This design was run with modified .lib files in place of the original ASAP7 PDK's. Gate delays, capacitances and power were changed (see the excerpt below), so these are not the results of the original ASAP7. The PDK's .lef, .gds and wire RC files are unchanged.

`src/rtl/ama_riscv_mem_arbiter.sv`:
```
// Shares one backing memory port between the fetch (imem) and load/store (dmem) requesters.
// dmem has priority, bounded by an imem starvation limit; one transaction in flight at a time.
//
// state    | meaning
// IDLE     | arbitrate between imem and dmem, accept one request
// REQ      | present the latched request to memory until accepted
// WAIT_RSP | wait for the memory response, route it to the owner
module ama_riscv_mem_arbiter #(
  parameter int AW       = 32,
  parameter int DW       = 32,
  parameter int MAX_WAIT = 4
) (
  input  logic          clk,
  input  logic          rst,
  input  logic          i_imem_req_valid,
  output logic          o_imem_req_ready,
  input  logic [AW-1:0] i_imem_req_addr,
  output logic          o_imem_rsp_valid,
  output logic [DW-1:0] o_imem_rsp_data,
  input  logic          i_dmem_req_valid,
  output logic          o_dmem_req_ready,
  input  logic [AW-1:0] i_dmem_req_addr,
  input  logic [DW-1:0] i_dmem_req_wdata,
  input  logic [3:0]    i_dmem_req_wstrb,
  output logic          o_dmem_rsp_valid,
  output logic [DW-1:0] o_dmem_rsp_data,
  output logic          o_mem_req_valid,
  input  logic          i_mem_req_ready,
  output logic [AW-1:0] o_mem_req_addr,
  output logic [DW-1:0] o_mem_req_wdata,
  output logic [3:0]    o_mem_req_wstrb,
  input  logic          i_mem_rsp_valid,
  input  logic [DW-1:0] i_mem_rsp_data,
  output logic          o_busy
);

  typedef enum logic [1:0] {
    IDLE     = 2'd0,
    REQ      = 2'd1,
    WAIT_RSP = 2'd2
  } state_t;

  typedef enum logic {
    OWNER_IMEM = 1'b0,
    OWNER_DMEM = 1'b1
  } owner_t;

  localparam logic [3:0] MAX_WAIT_C = 4'(MAX_WAIT);

  state_t        r_state;
  state_t        w_state_nxt;
  owner_t        r_owner;
  logic [3:0]    r_starve_cnt;
  logic [AW-1:0] r_addr;
  logic [DW-1:0] r_wdata;
  logic [3:0]    r_wstrb;
  logic          r_imem_rsp_valid;
  logic          r_dmem_rsp_valid;
  logic [DW-1:0] r_imem_rsp_data;
  logic [DW-1:0] r_dmem_rsp_data;

  logic w_grant_dmem;
  logic w_grant_imem;
  logic w_hs_imem;
  logic w_hs_dmem;
  logic w_rsp_imem;
  logic w_rsp_dmem;

  // dmem wins unless imem has already lost MAX_WAIT times in a row
  assign w_grant_dmem = i_dmem_req_valid &&
                        ((r_starve_cnt < MAX_WAIT_C) || !i_imem_req_valid);
  assign w_grant_imem = i_imem_req_valid && !w_grant_dmem;

  always_comb begin
    w_state_nxt      = r_state;
    o_imem_req_ready = 1'b0;
    o_dmem_req_ready = 1'b0;
    o_mem_req_valid  = 1'b0;
    w_rsp_imem       = 1'b0;
    w_rsp_dmem       = 1'b0;
    unique case (r_state)
      IDLE: begin
        if (!rst) begin
          o_imem_req_ready = w_grant_imem;
          o_dmem_req_ready = w_grant_dmem;
          if (w_grant_imem || w_grant_dmem) begin
            w_state_nxt = REQ;
          end
        end
      end
      REQ: begin
        o_mem_req_valid = 1'b1;
        if (i_mem_req_ready) begin
          w_state_nxt = WAIT_RSP;
        end
      end
      WAIT_RSP: begin
        if (i_mem_rsp_valid) begin
          w_rsp_imem  = (r_owner == OWNER_IMEM);
          w_rsp_dmem  = (r_owner == OWNER_DMEM);
          w_state_nxt = IDLE;
        end
      end
      default: w_state_nxt = IDLE;
    endcase
  end

  assign w_hs_imem = i_imem_req_valid && o_imem_req_ready;
  assign w_hs_dmem = i_dmem_req_valid && o_dmem_req_ready;

  always_ff @(posedge clk) begin
    if (rst) begin
      r_state          <= IDLE;
      r_owner          <= OWNER_IMEM;
      r_starve_cnt     <= 4'd0;
      r_imem_rsp_valid <= 1'b0;
      r_dmem_rsp_valid <= 1'b0;
    end else begin
      r_state          <= w_state_nxt;
      r_imem_rsp_valid <= w_rsp_imem;
      r_dmem_rsp_valid <= w_rsp_dmem;
      if (w_hs_imem) begin
        r_owner      <= OWNER_IMEM;
        r_starve_cnt <= 4'd0;
      end else if (w_hs_dmem) begin
        r_owner <= OWNER_DMEM;
        if (i_imem_req_valid && (r_starve_cnt != MAX_WAIT_C)) begin
          r_starve_cnt <= r_starve_cnt + 4'd1;
        end
      end
    end
  end

  // Request fields and response data need no reset: qualified by state / rsp_valid
  always_ff @(posedge clk) begin
    if (w_hs_imem) begin
      r_addr  <= i_imem_req_addr;
      r_wdata <= '0;
      r_wstrb <= 4'd0;
    end else if (w_hs_dmem) begin
      r_addr  <= i_dmem_req_addr;
      r_wdata <= i_dmem_req_wdata;
      r_wstrb <= i_dmem_req_wstrb;
    end
    if (w_rsp_imem) begin
      r_imem_rsp_data <= i_mem_rsp_data;
    end
    if (w_rsp_dmem) begin
      r_dmem_rsp_data <= i_mem_rsp_data;
    end
  end

  assign o_mem_req_addr   = r_addr;
  assign o_mem_req_wdata  = r_wdata;
  assign o_mem_req_wstrb  = r_wstrb;
  assign o_imem_rsp_valid = r_imem_rsp_valid;
  assign o_imem_rsp_data  = r_imem_rsp_data;
  assign o_dmem_rsp_valid = r_dmem_rsp_valid;
  assign o_dmem_rsp_data  = r_dmem_rsp_data;
  assign o_busy           = (r_state != IDLE);

endmodule

```
`config.mk`:
```
export PLATFORM = asap7
export DESIGN_NAME = ama_riscv_mem_arbiter
export DESIGN_NICKNAME = d
export VERILOG_FILES = /design/src/rtl/ama_riscv_mem_arbiter.sv
export SDC_FILE = /design/constraint.sdc
export NUM_CORES = 1
export LEC_CHECK = 0
export BC_NLDM_LIB_FILES = /design/modified/asap7sc7p5t_AO_RVT_FF_nldm_211120.lib /design/modified/asap7sc7p5t_INVBUF_RVT_FF_nldm_220122.lib /design/modified/asap7sc7p5t_OA_RVT_FF_nldm_211120.lib /design/modified/asap7sc7p5t_SIMPLE_RVT_FF_nldm_211120.lib /design/modified/asap7sc7p5t_SEQ_RVT_FF_nldm_220123.lib
export BUFFER_PORTS_ARGS = -buffer_cell BUFx2_ASAP7_75t_R
export CORE_MARGIN = 2
export CORE_UTILIZATION = 26
export CORNER = BC
export DETAILED_ROUTE_END_ITERATION = 7
export SYNTH_ARGS = -nofsm -noshare
export SYNTH_HDL_FRONTEND = slang
export SYNTH_SLANG_ARGS = --single-unit
```
`constraint.sdc`:
```
# times in ps, capacitances in fF
create_clock -name clk -period 295 [get_ports clk]
set_input_delay 29.5 -clock clk [delete_from_list [all_inputs] [get_ports clk]]
set_output_delay 29.5 -clock clk [all_outputs]
set_load 2 [all_outputs]
```
`asap7_excerpts/config.mk`:
```
# From asap7/config.mk (excerpt)
# The design's config.mk overrides what is set with ?=.
export DONT_USE_CELLS          = *x1p*_ASAP7* *xp*_ASAP7*
export DONT_USE_CELLS          += SDF* ICG*
export IO_PLACER_H             ?= M4
export IO_PLACER_V             ?= M5
export MIN_ROUTING_LAYER       ?= M2
export MIN_CLK_ROUTING_LAYER   ?= M4
export MAX_ROUTING_LAYER       ?= M7
```
`asap7_excerpts/tech.lef`:
```
# From asap7/lef/asap7_tech_1x_201209.lef (excerpt)
LAYER M2
  TYPE ROUTING ;
  DIRECTION HORIZONTAL ;
  WIDTH 0.018 ;
  PITCH 0.045 0.036 ;
END M2
LAYER M3
  TYPE ROUTING ;
  DIRECTION VERTICAL ;
  PITCH 0.036 ;
  WIDTH 0.018 ;
END M3
LAYER M4
  TYPE ROUTING ;
  DIRECTION HORIZONTAL ;
  PITCH 0.048 ;
  WIDTH 0.024 ;
END M4
LAYER M5
  TYPE ROUTING ;
  DIRECTION VERTICAL ;
  PITCH 0.048 ;
  WIDTH 0.024 ;
END M5
LAYER M6
  TYPE ROUTING ;
  DIRECTION HORIZONTAL ;
  PITCH 0.064 ;
  WIDTH 0.032 ;
END M6
LAYER M7
  TYPE ROUTING ;
  DIRECTION VERTICAL ;
  PITCH 0.064 ;
  WIDTH 0.032 ;
  TYPE ROUTING ;
  DIRECTION VERTICAL ;
END M7
# From asap7/lef/asap7sc7p5t_28_R_1x_220121a.lef (excerpt)
SITE asap7sc7p5t
  CLASS CORE ;
  SIZE 0.054 BY 0.270 ;
END asap7sc7p5t
```
`asap7_excerpts/setRC.tcl`:
```
# From asap7/setRC.tcl (excerpt)
# Resistance in kohm and capacitance in fF, per um of wire. Final timing uses extracted values instead.
set_layer_rc -layer M2 -resistance 4.62311E-02 -capacitance 1.84542E-01
set_layer_rc -layer M3 -resistance 3.63251E-02 -capacitance 1.53955E-01
set_layer_rc -layer M4 -resistance 2.03083E-02 -capacitance 1.89434E-01
set_layer_rc -layer M5 -resistance 1.93005E-02 -capacitance 1.71593E-01
set_layer_rc -layer M6 -resistance 1.18619E-02 -capacitance 1.76146E-01
set_layer_rc -layer M7 -resistance 1.25311E-02 -capacitance 1.47030E-01
set_wire_rc -signal -resistance 3.23151E-02 -capacitance 1.73323E-01
set_wire_rc -clock -resistance 5.13971E-02 -capacitance 1.44549E-01
```
`asap7_excerpts/modified/cells.lib`:
```
/* Modified .lib (not the original ASAP7 values) */
/* An excerpt, not the whole library; the values are the modified ones that the flow read. It holds,
   for a selection of cell families, the type with the most instances after synthesis of the first
   run. Some cells of the worst setup path after layout of the first run are included. Some of that
   path's arcs have their delay table, with only the index points near the path's slews and loads.
   Of an arc's conditions, only those that set its delay on the path are kept. The other tables are
   samples, cut to their first index points. Units and nominal conditions, the same in each file,
   are given once. Everything else is left out. */
/* /design/modified/asap7sc7p5t_AO_RVT_FF_nldm_211120.lib (modified) */
library (asap7sc7p5t_AO_RVT_FF_nldm_211120) {
  delay_model : table_lookup;
  capacitive_load_unit (1,ff);
  leakage_power_unit : "1pW";
  time_unit : "1ps";
  voltage_unit : "1V";
  nom_voltage : 0.77;
  lu_table_template (delay_template_7x7_x1) {
    variable_1 : input_net_transition;
    variable_2 : total_output_net_capacitance;
  }
  power_lut_template (power_template_7x7_x1) {
    variable_1 : input_transition_time;
    variable_2 : total_output_net_capacitance;
  }
  cell (AO21x1_ASAP7_75t_R) {
    area : 0.08748;
    leakage_power () {
      value : 42.6479;
    }
    pin (Y) {
      direction : output;
      function : "(A1 * A2) + (B)";
      internal_power () {
        related_pin : "B";
        when : "(!A1 * !A2)";
        rise_power (power_template_7x7_x1) {
          index_1 ("5, 10, 20");
          index_2 ("0.72, 1.44");
          values ( \
            "0.170651, 0.17868", \
            "0.162457, 0.169063", \
            "0.15766, 0.163648" \
          );
        }
      }
    }
    pin (A1) {
      direction : input;
      capacitance : 0.564207;
    }
    pin (A2) {
      direction : input;
      capacitance : 0.577097;
    }
    pin (B) {
      direction : input;
      capacitance : 0.577361;
    }
  }
  cell (AO21x2_ASAP7_75t_R) {
    area : 0.10206;
    pin (Y) {
      direction : output;
      function : "(A1 * A2) + (B)";
      timing () {
        related_pin : "B";
        timing_sense : positive_unate;
        timing_type : combinational;
        when : "(!A1 * A2)";
        cell_fall (delay_template_7x7_x1) {
          index_1 ("10, 20, 40");
          index_2 ("1.44, 2.88");
          values ( \
            "33.0124, 37.2739", \
            "36.8589, 41.091", \
            "43.3254, 47.7218" \
          );
        }
      }
    }
    pin (A1) {
      direction : input;
      capacitance : 0.563868;
    }
    pin (A2) {
      direction : input;
      capacitance : 0.578358;
    }
    pin (B) {
      direction : input;
      capacitance : 0.578588;
    }
  }
}
/* /design/modified/asap7sc7p5t_INVBUF_RVT_FF_nldm_220122.lib (modified) */
library (asap7sc7p5t_INVBUF_RVT_FF_nldm_211120) {
  lu_table_template (delay_template_7x7_x1) {
    variable_1 : input_net_transition;
    variable_2 : total_output_net_capacitance;
  }
  power_lut_template (power_template_7x7_x1) {
    variable_1 : input_transition_time;
    variable_2 : total_output_net_capacitance;
  }
  cell (BUFx2_ASAP7_75t_R) {
    area : 0.0729;
    leakage_power () {
      value : 36.531;
    }
    pin (Y) {
      direction : output;
      function : "A";
    }
    pin (A) {
      direction : input;
      capacitance : 0.502027;
    }
  }
  cell (BUFx6f_ASAP7_75t_R) {
    area : 0.1458;
    pin (Y) {
      direction : output;
      function : "A";
      timing () {
        related_pin : "A";
        timing_sense : positive_unate;
        timing_type : combinational;
        cell_rise (delay_template_7x7_x1) {
          index_1 ("10, 20");
          index_2 ("2.88, 5.76, 11.52");
          values ( \
            "16.7093, 18.9233, 22.7381", \
            "20.0304, 22.2701, 26.1014" \
          );
        }
      }
    }
    pin (A) {
      direction : input;
      capacitance : 1.15985;
    }
  }
  cell (INVx1_ASAP7_75t_R) {
    area : 0.04374;
    leakage_power () {
      value : 26.4191;
    }
    pin (Y) {
      direction : output;
      function : "!A";
      internal_power () {
        related_pin : "A";
        rise_power (power_template_7x7_x1) {
          index_1 ("5, 10, 20");
          index_2 ("0.72, 1.44");
          values ( \
            "0.182653, 0.188116", \
            "0.175864, 0.179152", \
            "0.178235, 0.17952" \
          );
        }
      }
    }
    pin (A) {
      direction : input;
      capacitance : 0.683716;
    }
  }
  cell (INVx2_ASAP7_75t_R) {
    area : 0.05832;
    pin (Y) {
      direction : output;
      function : "!A";
      timing () {
        related_pin : "A";
        timing_sense : negative_unate;
        timing_type : combinational;
        cell_rise (delay_template_7x7_x1) {
          index_1 ("5, 10, 20");
          index_2 ("1.44, 2.88, 5.76");
          values ( \
            "6.89654, 9.63752, 15.0921", \
            "8.8512, 12.0263, 17.3859", \
            "11.6451, 15.8807, 22.3328" \
          );
        }
      }
    }
    pin (A) {
      direction : input;
      capacitance : 1.32045;
    }
  }
}
/* /design/modified/asap7sc7p5t_OA_RVT_FF_nldm_211120.lib (modified) */
library (asap7sc7p5t_OA_RVT_FF_nldm_211120) {
  lu_table_template (delay_template_7x7_x1) {
    variable_1 : input_net_transition;
    variable_2 : total_output_net_capacitance;
  }
  cell (OA222x2_ASAP7_75t_R) {
    area : 0.17496;
    leakage_power () {
      value : 109.769;
    }
    pin (Y) {
      direction : output;
      function : "(A1 * B1 * C1) + (A1 * B1 * C2) + (A1 * B2 * C1) + (A1 * B2 * C2) + (A2 * B1 * C1) + (A2 * B1 * C2) + (A2 * B2 * C1) + (A2 * B2 * C2)";
      timing () {
        related_pin : "A1";
        timing_sense : positive_unate;
        timing_type : combinational;
        cell_rise (delay_template_7x7_x1) {
          index_1 ("5, 10, 20");
          index_2 ("1.44, 2.88");
          values ( \
            "34.3965, 38.7782", \
            "36.1638, 40.5331", \
            "39.9253, 44.3123" \
          );
        }
      }
    }
    pin (A1) {
      direction : input;
      capacitance : 0.626734;
    }
    pin (A2) {
      direction : input;
      capacitance : 0.584987;
    }
    pin (B1) {
      direction : input;
      capacitance : 0.583803;
    }
    pin (B2) {
      direction : input;
      capacitance : 0.540077;
    }
    pin (C1) {
      direction : input;
      capacitance : 0.587172;
    }
    pin (C2) {
      direction : input;
      capacitance : 0.555119;
    }
  }
}
/* /design/modified/asap7sc7p5t_SIMPLE_RVT_FF_nldm_211120.lib (modified) */
library (asap7sc7p5t_SIMPLE_RVT_FF_nldm_250407) {
  lu_table_template (delay_template_7x7) {
    variable_1 : input_net_transition;
    variable_2 : total_output_net_capacitance;
  }
  cell (AND2x2_ASAP7_75t_R) {
    area : 0.08748;
    cell_leakage_power : 65.8004;
    leakage_power () {
      value : 65.8004;
    }
    pin (Y) {
      direction : output;
      function : "(A * B)";
      timing () {
        related_pin : "A";
        timing_sense : positive_unate;
        timing_type : combinational;
        cell_rise (delay_template_7x7) {
          index_1 ("5, 10");
          index_2 ("1.44, 2.88, 5.76");
          values ( \
            "25.0683, 29.3607, 36.7652", \
            "26.7415, 31.0298, 38.4246" \
          );
        }
      }
    }
    pin (A) {
      direction : input;
      capacitance : 0.452422;
    }
    pin (B) {
      direction : input;
      capacitance : 0.461609;
    }
  }
  cell (NAND2x1_ASAP7_75t_R) {
    area : 0.08748;
    cell_leakage_power : 35.7812;
    leakage_power () {
      value : 35.7812;
    }
    pin (Y) {
      direction : output;
      function : "(!A) + (!B)";
    }
    pin (A) {
      direction : input;
      capacitance : 0.906343;
    }
    pin (B) {
      direction : input;
      capacitance : 0.907662;
    }
  }
  cell (NAND2x2_ASAP7_75t_R) {
    area : 0.1458;
    pin (Y) {
      direction : output;
      function : "(!A) + (!B)";
      timing () {
        related_pin : "B";
        timing_sense : negative_unate;
        timing_type : combinational;
        cell_fall (delay_template_7x7) {
          index_1 ("20, 40");
          index_2 ("2.88, 5.76, 11.52");
          values ( \
            "13.0391, 18.0395, 26.03", \
            "16.0353, 22.6783, 32.9698" \
          );
        }
      }
    }
    pin (A) {
      direction : input;
      capacitance : 1.76324;
    }
    pin (B) {
      direction : input;
      capacitance : 1.86628;
    }
  }
  cell (NOR2x1_ASAP7_75t_R) {
    area : 0.08748;
    cell_leakage_power : 26.1476;
    leakage_power () {
      value : 26.1476;
    }
    pin (Y) {
      direction : output;
      function : "(!A * !B)";
      timing () {
        related_pin : "A";
        timing_sense : negative_unate;
        timing_type : combinational;
        cell_rise (delay_template_7x7) {
          index_1 ("5, 10");
          index_2 ("0.72, 1.44");
          values ( \
            "8.51189, 10.8817", \
            "10.0408, 12.4863" \
          );
        }
      }
    }
    pin (A) {
      direction : input;
      capacitance : 1.07855;
    }
    pin (B) {
      direction : input;
      capacitance : 1.09315;
    }
  }
  cell (OR2x2_ASAP7_75t_R) {
    area : 0.08748;
    cell_leakage_power : 43.7876;
    leakage_power () {
      value : 43.7876;
    }
    pin (Y) {
      direction : output;
      function : "(A) + (B)";
    }
    pin (A) {
      direction : input;
      capacitance : 0.488001;
    }
    pin (B) {
      direction : input;
      capacitance : 0.486236;
    }
  }
  cell (OR3x2_ASAP7_75t_R) {
    area : 0.10206;
    pin (Y) {
      direction : output;
      function : "(A) + (B) + (C)";
      timing () {
        related_pin : "C";
        timing_sense : positive_unate;
        timing_type : combinational;
        cell_fall (delay_template_7x7) {
          index_1 ("10, 20");
          index_2 ("1.44, 2.88");
          values ( \
            "34.187, 38.127", \
            "36.4811, 40.4158" \
          );
        }
      }
    }
    pin (A) {
      direction : input;
      capacitance : 0.556385;
    }
    pin (B) {
      direction : input;
      capacitance : 0.521164;
    }
    pin (C) {
      direction : input;
      capacitance : 0.546897;
    }
  }
}
/* /design/modified/asap7sc7p5t_SEQ_RVT_FF_nldm_220123.lib (modified) */
library (asap7sc7p5t_SEQ_RVT_FF_nldm_220123) {
  lu_table_template (delay_template_7x7) {
    variable_1 : input_net_transition;
    variable_2 : total_output_net_capacitance;
  }
  power_lut_template (passive_power_template_7x1) {
    variable_1 : input_transition_time;
  }
  cell (DFFHQNx1_ASAP7_75t_R) {
    area : 0.2916;
    leakage_power () {
      value : 94.9397;
    }
    pin (QN) {
      direction : output;
      function : "IQN";
      timing () {
        related_pin : "CLK";
        timing_sense : non_unate;
        timing_type : rising_edge;
        cell_rise (delay_template_7x7) {
          index_1 ("10, 20");
          index_2 ("0.72, 1.44, 2.88, 5.76");
          values ( \
            "46.6327, 50.9775, 58.1753, 70.2363", \
            "50.017, 54.417, 61.6053, 73.6412" \
          );
        }
      }
    }
    pin (CLK) {
      direction : input;
      capacitance : 0.401948;
      internal_power () {
        when : "(!D * !QN)";
        fall_power (passive_power_template_7x1) {
          index_1 ("5, 10, 20");
          values ( \
            "1.00002, 0.991943, 0.984759" \
          );
        }
      }
    }
    pin (D) {
      direction : input;
      capacitance : 0.478439;
    }
    ff (IQN,IQNN) {
      clocked_on : "CLK";
      next_state : "!D";
    }
  }
}
```
# results with the modified .lib
== Yosys cells after proc, flatten, opt, wreduce, memory -nomap -nowiden ==
Index checks and enable logic that the tools add are counted.
Word-level totals
  register bits: 141
  word-level logic and storage cells: 49
Cells by class
  add/subtract/negate cells: 1
  order comparisons: 1
  equal/unequal tests: 6
  mux-type cells: 15
  bitwise gates (word level): 1
  reduce and logical (&&, ||, !) cells: 15
Operators with widths (number)
  2-to-1 mux 32 bit: 2
  2-to-1 mux 1 bit: 9
  2-to-1 mux 2 bit: 3
  inequality test 2 bit (second input constant): 3
  one-hot mux 2 bit (3 select lines): 1
  logical AND 1 bit: 5
  adder 4 x 1 -> 4 bit (second input constant): 1
  less-than comparator 4 x 3 -> 1 bit (second input constant): 1
  inequality test 4 x 3 -> 1 bit (second input constant): 1
  nonzero test 2 bit: 2
  AND reduction 3 bit: 1
  == test 2 x 1 -> 1 bit (second input constant): 1
  == test 2 bit (second input constant): 1
  logical NOT 1 bit: 2
  logical NOT 2 bit: 1
  logical OR 1 bit: 2
  AND reduction 2 bit: 1
  OR reduction 2 bit: 1
  NOT 1 bit: 1

== Depth between registers and ports, before layout ==
Gate-level depths: netlist of the first run.
  word-level depth: 9
  gate-level depth with buffers: 7
  mapped depth without buffers: 5

== Least setup slack after synthesis of the first run ==
Ideal clock, no wire load.
  path type: register to register
  start: register r_state[1]
  end: register r_dmem_rsp_data[24], in the netlist o_dmem_rsp_data[24]
  setup time: 14.7 ps
  arrival: 226.2 ps
  required time: 280.3 ps
  slack: 54.1 ps
  cell stages (with the launch flop): 8
  clock period less this slack: 240.9 ps
  cells stage by stage: DFFHQNx1 -> INVx1 -> AND4x1 -> BUFx2 -> BUFx4f -> BUFx3 -> NOR2x1 -> AO21x1
On the way
  cells in the longest elaborated chain, start to end: 2
RTL lines
  from (decl): line 50  | state_t r_state;
  from (signal assigned): line 119  | r_state <= w_state_nxt;
  == test 2 bit: line 81  | unique case (r_state)
  2-to-1 mux 1 bit: line 81
  to (signal assigned): line 149  | r_dmem_rsp_data <= i_mem_rsp_data;
  to (decl): line 60  | logic [DW-1:0] r_dmem_rsp_data;
Every way passes these cells.
A chain may end at the register's enable or synchronous reset.

== Worst setup path after layout of the first run ==
  start: register r_state[1]
  end: output o_imem_req_ready
On the way
  cells in the longest elaborated chain, start to end: 2
RTL lines
  logical NOT 2 bit: line 81
  2-to-1 mux 1 bit: line 81
  to (decl): line 16  | output logic o_imem_req_ready,
Every way passes these cells.

== Use of the excerpt's cells after synthesis of the first run ==
Cells by type
  INVx1: number 142, total area 6.211 um^2
  DFFHQNx1: number 141, total area 41.116 um^2
  AO21x1: number 69, total area 6.036 um^2
  NOR2x1: number 68, total area 5.949 um^2
  OR2x2: number 33, total area 2.887 um^2
  OA222x2: number 32, total area 5.599 um^2
  BUFx2: number 22, total area 1.604 um^2
  AND2x2: number 5, total area 0.437 um^2
  NAND2x1: number 2, total area 0.175 um^2
  NAND2x2: number 1, total area 0.146 um^2
  AO21x2: number 1, total area 0.102 um^2
  OR3x2: number 1, total area 0.102 um^2
  INVx2: number 1, total area 0.058 um^2
  other types (12): number 65, total area 7.654 um^2
  all cells: number 583, total area 78.076 um^2

== Worst setup path after layout of the first run, arc by arc ==
Extracted parasitics: loads include the wires, and delays are computed at the effective capacitance, not at the whole load.
Start of the path
  path type: register to output
  clock arrival at the launching flip-flop: 79.0 ps
Arcs
  DFFHQNx1: pins CLK->QN, edges rise->rise, wire delay to the input 0.0 ps, slew at the input 14.5 ps, fanout 2, load capacitance 2.62 fF, arc delay 58.4 ps
  NAND2x2: pins B->Y, edges rise->fall, wire delay to the input 0.2 ps, slew at the input 32.5 ps, fanout 4, load capacitance 2.99 fF, arc delay 15.1 ps
  OR3x2: pins C->Y, edges fall->fall, wire delay to the input 0.2 ps, slew at the input 19.7 ps, fanout 2, load capacitance 1.58 fF, arc delay 36.8 ps
  AO21x2: pins B->Y, edges fall->fall, wire delay to the input 0.1 ps, slew at the input 14.3 ps, fanout 2, load capacitance 2.65 fF, arc delay 38.2 ps
  INVx2: pins A->Y, edges fall->rise, wire delay to the input 0.2 ps, slew at the input 19.3 ps, fanout 2, load capacitance 2.36 fF, arc delay 14.0 ps
  BUFx6f: pins A->Y, edges rise->rise, wire delay to the input 0.2 ps, slew at the input 17.1 ps, fanout 1, load capacitance 2.78 fF, arc delay 18.8 ps
End of the path
  arrival: 261.7 ps
  required time: 265.5 ps
  slack: 3.8 ps

# results with the modified .lib
==> results of run 1 <==
layout make-up:
| type | count | area (um2) |
|---|---|---|
| Multi-Input combinational cell | 262 | 27.69 |
| Sequential cell | 141 | 41.12 |
| Timing Repair Buffer | 537 | 39.82 |
| Fill cell | 1438 | 168.7 |
| Inverter | 143 | 6.269 |
| Clock inverter | 8 | 0.5978 |
| Tap cell | 126 | 3.674 |
| Clock buffer | 24 | 5.190 |
power breakdown:
group	switching, mW	total (mW)	internal, mW
clock	0.262	0.812	0.550
combinational	0.401	1.04	0.636
sequential	0.114	1.59	1.48
total	0.776	3.44	2.67
layer usage:
metal	vias to the layer above	GRT usage [%]
M1	2909	-
M2	3491	12.83
M7	-	0
M5	0	2.623
M4	143	5.102
M3	527	10.87
M6	0	0
state kept, by name, indices dropped and copies added (netlist names):
register          cells
o_dmem_rsp_data      32
o_dmem_rsp_valid      1
o_imem_rsp_data      32
o_imem_rsp_valid      1
o_mem_req_addr       32
o_mem_req_wdata      32
o_mem_req_wstrb       4
r_owner               1
r_starve_cnt          4
r_state               2
tightest hold or removal path: cells and delay by family:
kind	cells	cell delay [ps]
buffers and inverters	3	45
AOI/OAI and AO/OA	1	25
stage by stage:
stage	std cells	setup WS, ps	hold slack (ps)	cell area [um2]
final	1241	3.768	5.284	124.4
after floorplan	583	54.15	38.38	78.08
after detailed placement	958	42.67	56.24	100.0
after global routing	1241	-6.345	0.07602	124.4
after CTS	1194	0.3445	-27.74	120.8
after global placement	958	44.43	56.03	100.0
final timing paths:
check	to	from	cells after the start
max	o_imem_req_ready	r_state[1]$_SDFFE_PP0P_	5
max reg2reg	o_dmem_rsp_data[3]$_DFFE_PP_	r_state[1]$_SDFFE_PP0P_	6
min	o_mem_req_wdata[20]$_SDFFE_PP0P_	i_dmem_req_wdata[20]	4
min reg2reg	r_starve_cnt[2]$_SDFFE_PP0P_	r_starve_cnt[2]$_SDFFE_PP0P_	1
repair_timing:
| action | 4_1_cts | 5_1_grt |
|---|---|---|
| pin swaps | 3 | 4 |
| endpoints found under the hold margin | 137 | 38 |
| setup buffers | 4 | 6 |
| endpoints found under the setup margin | 2 | 2 |
| cloned | 0 | 1 |
| hold buffers | 200 | 40 |
| resized for setup | 1 | 1 |
cells by family (layout without fill, tap and decap cells):
group | after synthesis | after routing | share of synthesized area [%]
buffers and inverters | 180 | 712 | 11.91
AOI/OAI and AO/OA | 144 | 144 | 22.02
DFF | 141 | 141 | 52.66
and+or+nand+nor | 118 | 118 | 13.41
layout by cell type (no fill, tap or decap), types with 3 or more instances in the layout:
master    Yosys  final
INVx3         0      4
BUFx6f        0      6
INVx2         1      3
DFFHQNx1    141    141
OA222x2      32     32
OR2x2        33     33
BUFx12        0      3
NOR2x1       68     68
INVx1       142    142
AO22x1       36     36
AND2x2        5      5
BUFx10        0     16
AO21x1       69     69
BUFx2        22    516
BUFx3        11     16
==> metrics.txt, run 1 <==
Syn-to-layout area delta 59.27%; Hold Crit Class input pin to flop; CTS H-tree depth 4; Power Total approximately 3.4 mW; unrepaired setup endpoints after global routing true; routed wl M3 995 um; ant diodes 0; final hold vios 0; Setup TNS 0 ps; GRT Util Overall approximately 6.3%; VDD IR-drop max between 0.007 and 0.008 V; first-pass GRT wire length approximately 3600 um; Crit-path slowest cell DFFHQNx1; Synth top area share 52.66%; fin. max-slew vios 0; M2 Routed Length 920 um; Primary FF master, synth DFFHQNx1; post-synthesis sequential area ratio 52.66%; post-synthesis cell type count 25; number of global-route vias before repair 6720; worst path bufs/invs 2; Max Cap Viol 0; CTS sink count ~140; f_max 3434 MHz; post-synthesis area per instance ~0.13 um2; top-count cell post-synth INVx1; P per Cell Area roughly 28000 mW/mm2; I/O pin count between 200 and 300; final core occ 42.44%; crit-path cells NAND2x2, OR3x2, AO21x2, INVx2, BUFx6f; outcome finished clean; minimum clock period slightly below 300 ps; area leader, netlist DFFHQNx1; Antenna Violating Nets Remaining 0; initial drt markers 162; period utilisation layout 98.72%; die footprint ~450 um2; CP arrival between 200 and 300 ps; vias post-DR about 7100; crit path kind flop to output pin; detailed-route DRC error count 0; TritonCTS buffer count 17; Critical Path RT ~270 ps; WL per Instance between 1.5 and 2 um; Post-synth top cells 142 x INVx1, 141 x DFFHQNx1, 69 x AO21x1; kind of cell adding the most delay to the critical path flip-flops; asr flop ratio synth 0%; pin count of the biggest net entering global routing 39; Clock Skews ~5.0 ps; DR pass1 iterations 4; Reg clk slew, reported paths about 15 ps; RD Place Congestion between 0.5 and 0.6; die width around 21 um; # setup viols final 0; share of cells above drive strength 1 58.03%; critical path peak fanout 4; Setup crit end kind output pin; R2R Setup Slk ~25 ps; starting density of the core a little over a quarter; Post-Route WL roughly 2500 um; worst slew pin tran about 130 ps; Post-Synthesis Cell Area 78.08 um2; Synthesis Warnings 1; vias per cell 5.697; Critical Path Max Stage Delay ~60 ps; grt total ovfl 0; top layer in use M5; Die Ht roughly 21 um; number of synthesized register bits ~140; post-synthesis net count 721; IO Port Bufs ~280; CTS tree done; std cell rows 63; Synth Instances 583; Worst slew margin roughly three fifths; startpoint types flop; core area 293.0 um2; M4 wire length 402 um; clock insertion delay at the later pin of the skew report between 70 and 80 ps; Final #Nets between 1000 and 1500; Root Driver BUFx4; dpl hpwl between 1500 and 2000 um; Leak approximately 39 nW; synth top area cells DFFHQNx1 53%, INVx1 8.0%, AO21x1 7.7%, NOR2x1 7.6%, OA222x2 7.2%; Max Buffers Root-to-Sink 2
No activity file was read; power rests on OpenSTA's default activity.
==> inputs of run 2 (changes only) <==
==> constraint.sdc (replaced) <==
# times in ps, capacitances in fF
create_clock -name clk -period 295 [get_ports clk]
set_input_delay 29.5 -clock clk [delete_from_list [all_inputs] [get_ports clk]]
set_output_delay 29.5 -clock clk [all_outputs]
set_load 0.5 [all_outputs]
# results with the modified .lib
==> metrics.txt, run 2 (synthesis gave the netlist of run 1 again) <==
outcome finished clean; I/O pin count 276; ant diodes 0; Setup TNS 0 ps; fin. max-slew vios 0; pin count of the biggest net entering global routing 39; Setup crit end kind output pin; Leak ~39 nW; Clock Skews approximately 4.2 ps; CP arrival about 260 ps; fillers ~1400; Reg area between 40 and 50 um2; Critical Path RT about 270 ps; Post-Route WL roughly 2400 um; CTS tree done; f_max around 3500 MHz; CTS sink count 141; RD Place Congestion roughly 0.56; vias post-DR roughly 7000; core area 293.0 um2; Final #Nets approximately 1200; DR pass1 iterations 4; Post-Place Cells 959; Reg clk slew, reported paths between 15 and 20 ps; worst slew pin tran roughly 130 ps; non-filler cells, final approximately 1200; Syn-to-layout area delta 58.19%; die footprint 454.9 um2; first-pass GRT wire length 3564 um; startpoint types flop; starting density of the core 26.65%; minimum clock period about 290 ps; critical path peak fanout 4; grt total ovfl 0; unrepaired setup endpoints after global routing true; GRT Util Overall 6.218%; Root Driver BUFx4; crit path kind flop to output pin; period utilisation layout 96.62%; TritonCTS buffer count 17; number of global-route vias before repair about 6600; std cell rows 63; dpl hpwl between 1500 and 2000 um; detailed-route DRC error count 0; CTS H-tree depth 4; die width between 20 and 25 um; Max Cap Viol 0; footprint of the multi-input gates 27.69 um2; IO Port Bufs around 280; VDD IR-drop max between 0.005 and 0.006 V; most common cell after layout, fill and taps aside BUFx2; P per Cell Area roughly 26000 mW/mm2; Max Buffers Root-to-Sink 2; WL per Instance 1.956 um; Antenna Violating Nets Remaining 0; initial drt markers approximately 160; final hold vios 0; Worst slew margin 59.73%; Die Ht between 20 and 25 um; commonest cells after routing, fill and taps aside 514 x BUFx2, 142 x INVx1, 141 x DFFHQNx1; # setup viols final 0; Hold Crit Class input pin to flop; vias per cell 5.667; share of cells above drive strength 1 57.99%; clock insertion delay at the later pin of the skew report ~78 ps
==> run 2: changes by cell type in the layout (fill, tap and decap cells not counted), moves of 2 or more <==
cell / change
BUFx12: -2
BUFx2: -2
BUFx3: +2
INVx2: +2
==> run 2: layer usage <==
layer / wire length (um) / vias up / track usage (%)
M1: - / 2907 / -
M2: 909 / 3437 / 12.38
M3: 988 / 539 / 10.81
M4: 393 / 144 / 5.263
M5: 133 / 0 / 2.465
M6: 0 / 0 / 0
M7: 0 / - / 0
==> run 2: layout make-up <==
type                            instances  share of cell area [%]
Clock buffer                           21                   3.471
Clock inverter                         11                  0.6257
Inverter                              143                   5.076
Multi-Input combinational cell        262                   22.42
Sequential cell                       141                   33.29
Tap cell                              126                   2.975
Timing Repair Buffer                  536                   32.14
==> run 2: per-stage QoR <==
step | util (%) | worst slack (ps) | power, mW | instance area, um2 | hold WS, ps
floorplan | - | 54.15 | 2.103 | 78.08 | 38.38
global route | 42.15 | -2.090 | 3.332 | 123.5 | 0.9570
global placement | 34.15 | 43.60 | 2.439 | 100.1 | 56.14
finish | 42.15 | 9.969 | 3.234 | 123.5 | 5.171
detailed placement | 34.15 | 41.36 | 2.442 | 100.1 | 56.21
CTS | 41.03 | 0.1552 | 3.241 | 120.2 | -26.75
==> run 2: worst max-delay path, stage by stage, from the launching register on <==
cell and delay, ps:
DFFHQNx1 63, NAND2x2 12, OR3x2 35, AO21x2 36, INVx2 11, BUFx3 18
==> run 2: power by group <==
| group | switching [mW] | leakage (nW) | internal (mW) |
|---|---|---|---|
| registers | 0.114 | 13.2 | 1.48 |
| logic | 0.289 | 23.4 | 0.630 |
| clock network | 0.263 | 2.13 | 0.457 |
==> run 2: worst paths after layout <==
kind	endpoint	cells after the start	start	slack (ps)
hold reg to reg	o_mem_req_wstrb[1]$_SDFFE_PP0P_	2	o_mem_req_wstrb[1]$_SDFFE_PP0P_	65
hold / removal	o_mem_req_wdata[20]$_SDFFE_PP0P_	4	i_dmem_req_wdata[20]	5
setup / recovery	o_imem_req_ready	5	r_state[1]$_SDFFE_PP0P_	10
setup reg to reg	o_mem_req_addr[30]$_DFFE_PP_	6	r_state[1]$_SDFFE_PP0P_	16
==> run 2: what timing repair did <==
action,CTS,global route
setup buffers,4,6
endpoints found under the hold margin,137,37
hold buffers,200,38
pin swaps,3,2
cloned,1,0
endpoints found under the setup margin,2,2
resized for setup,4,0
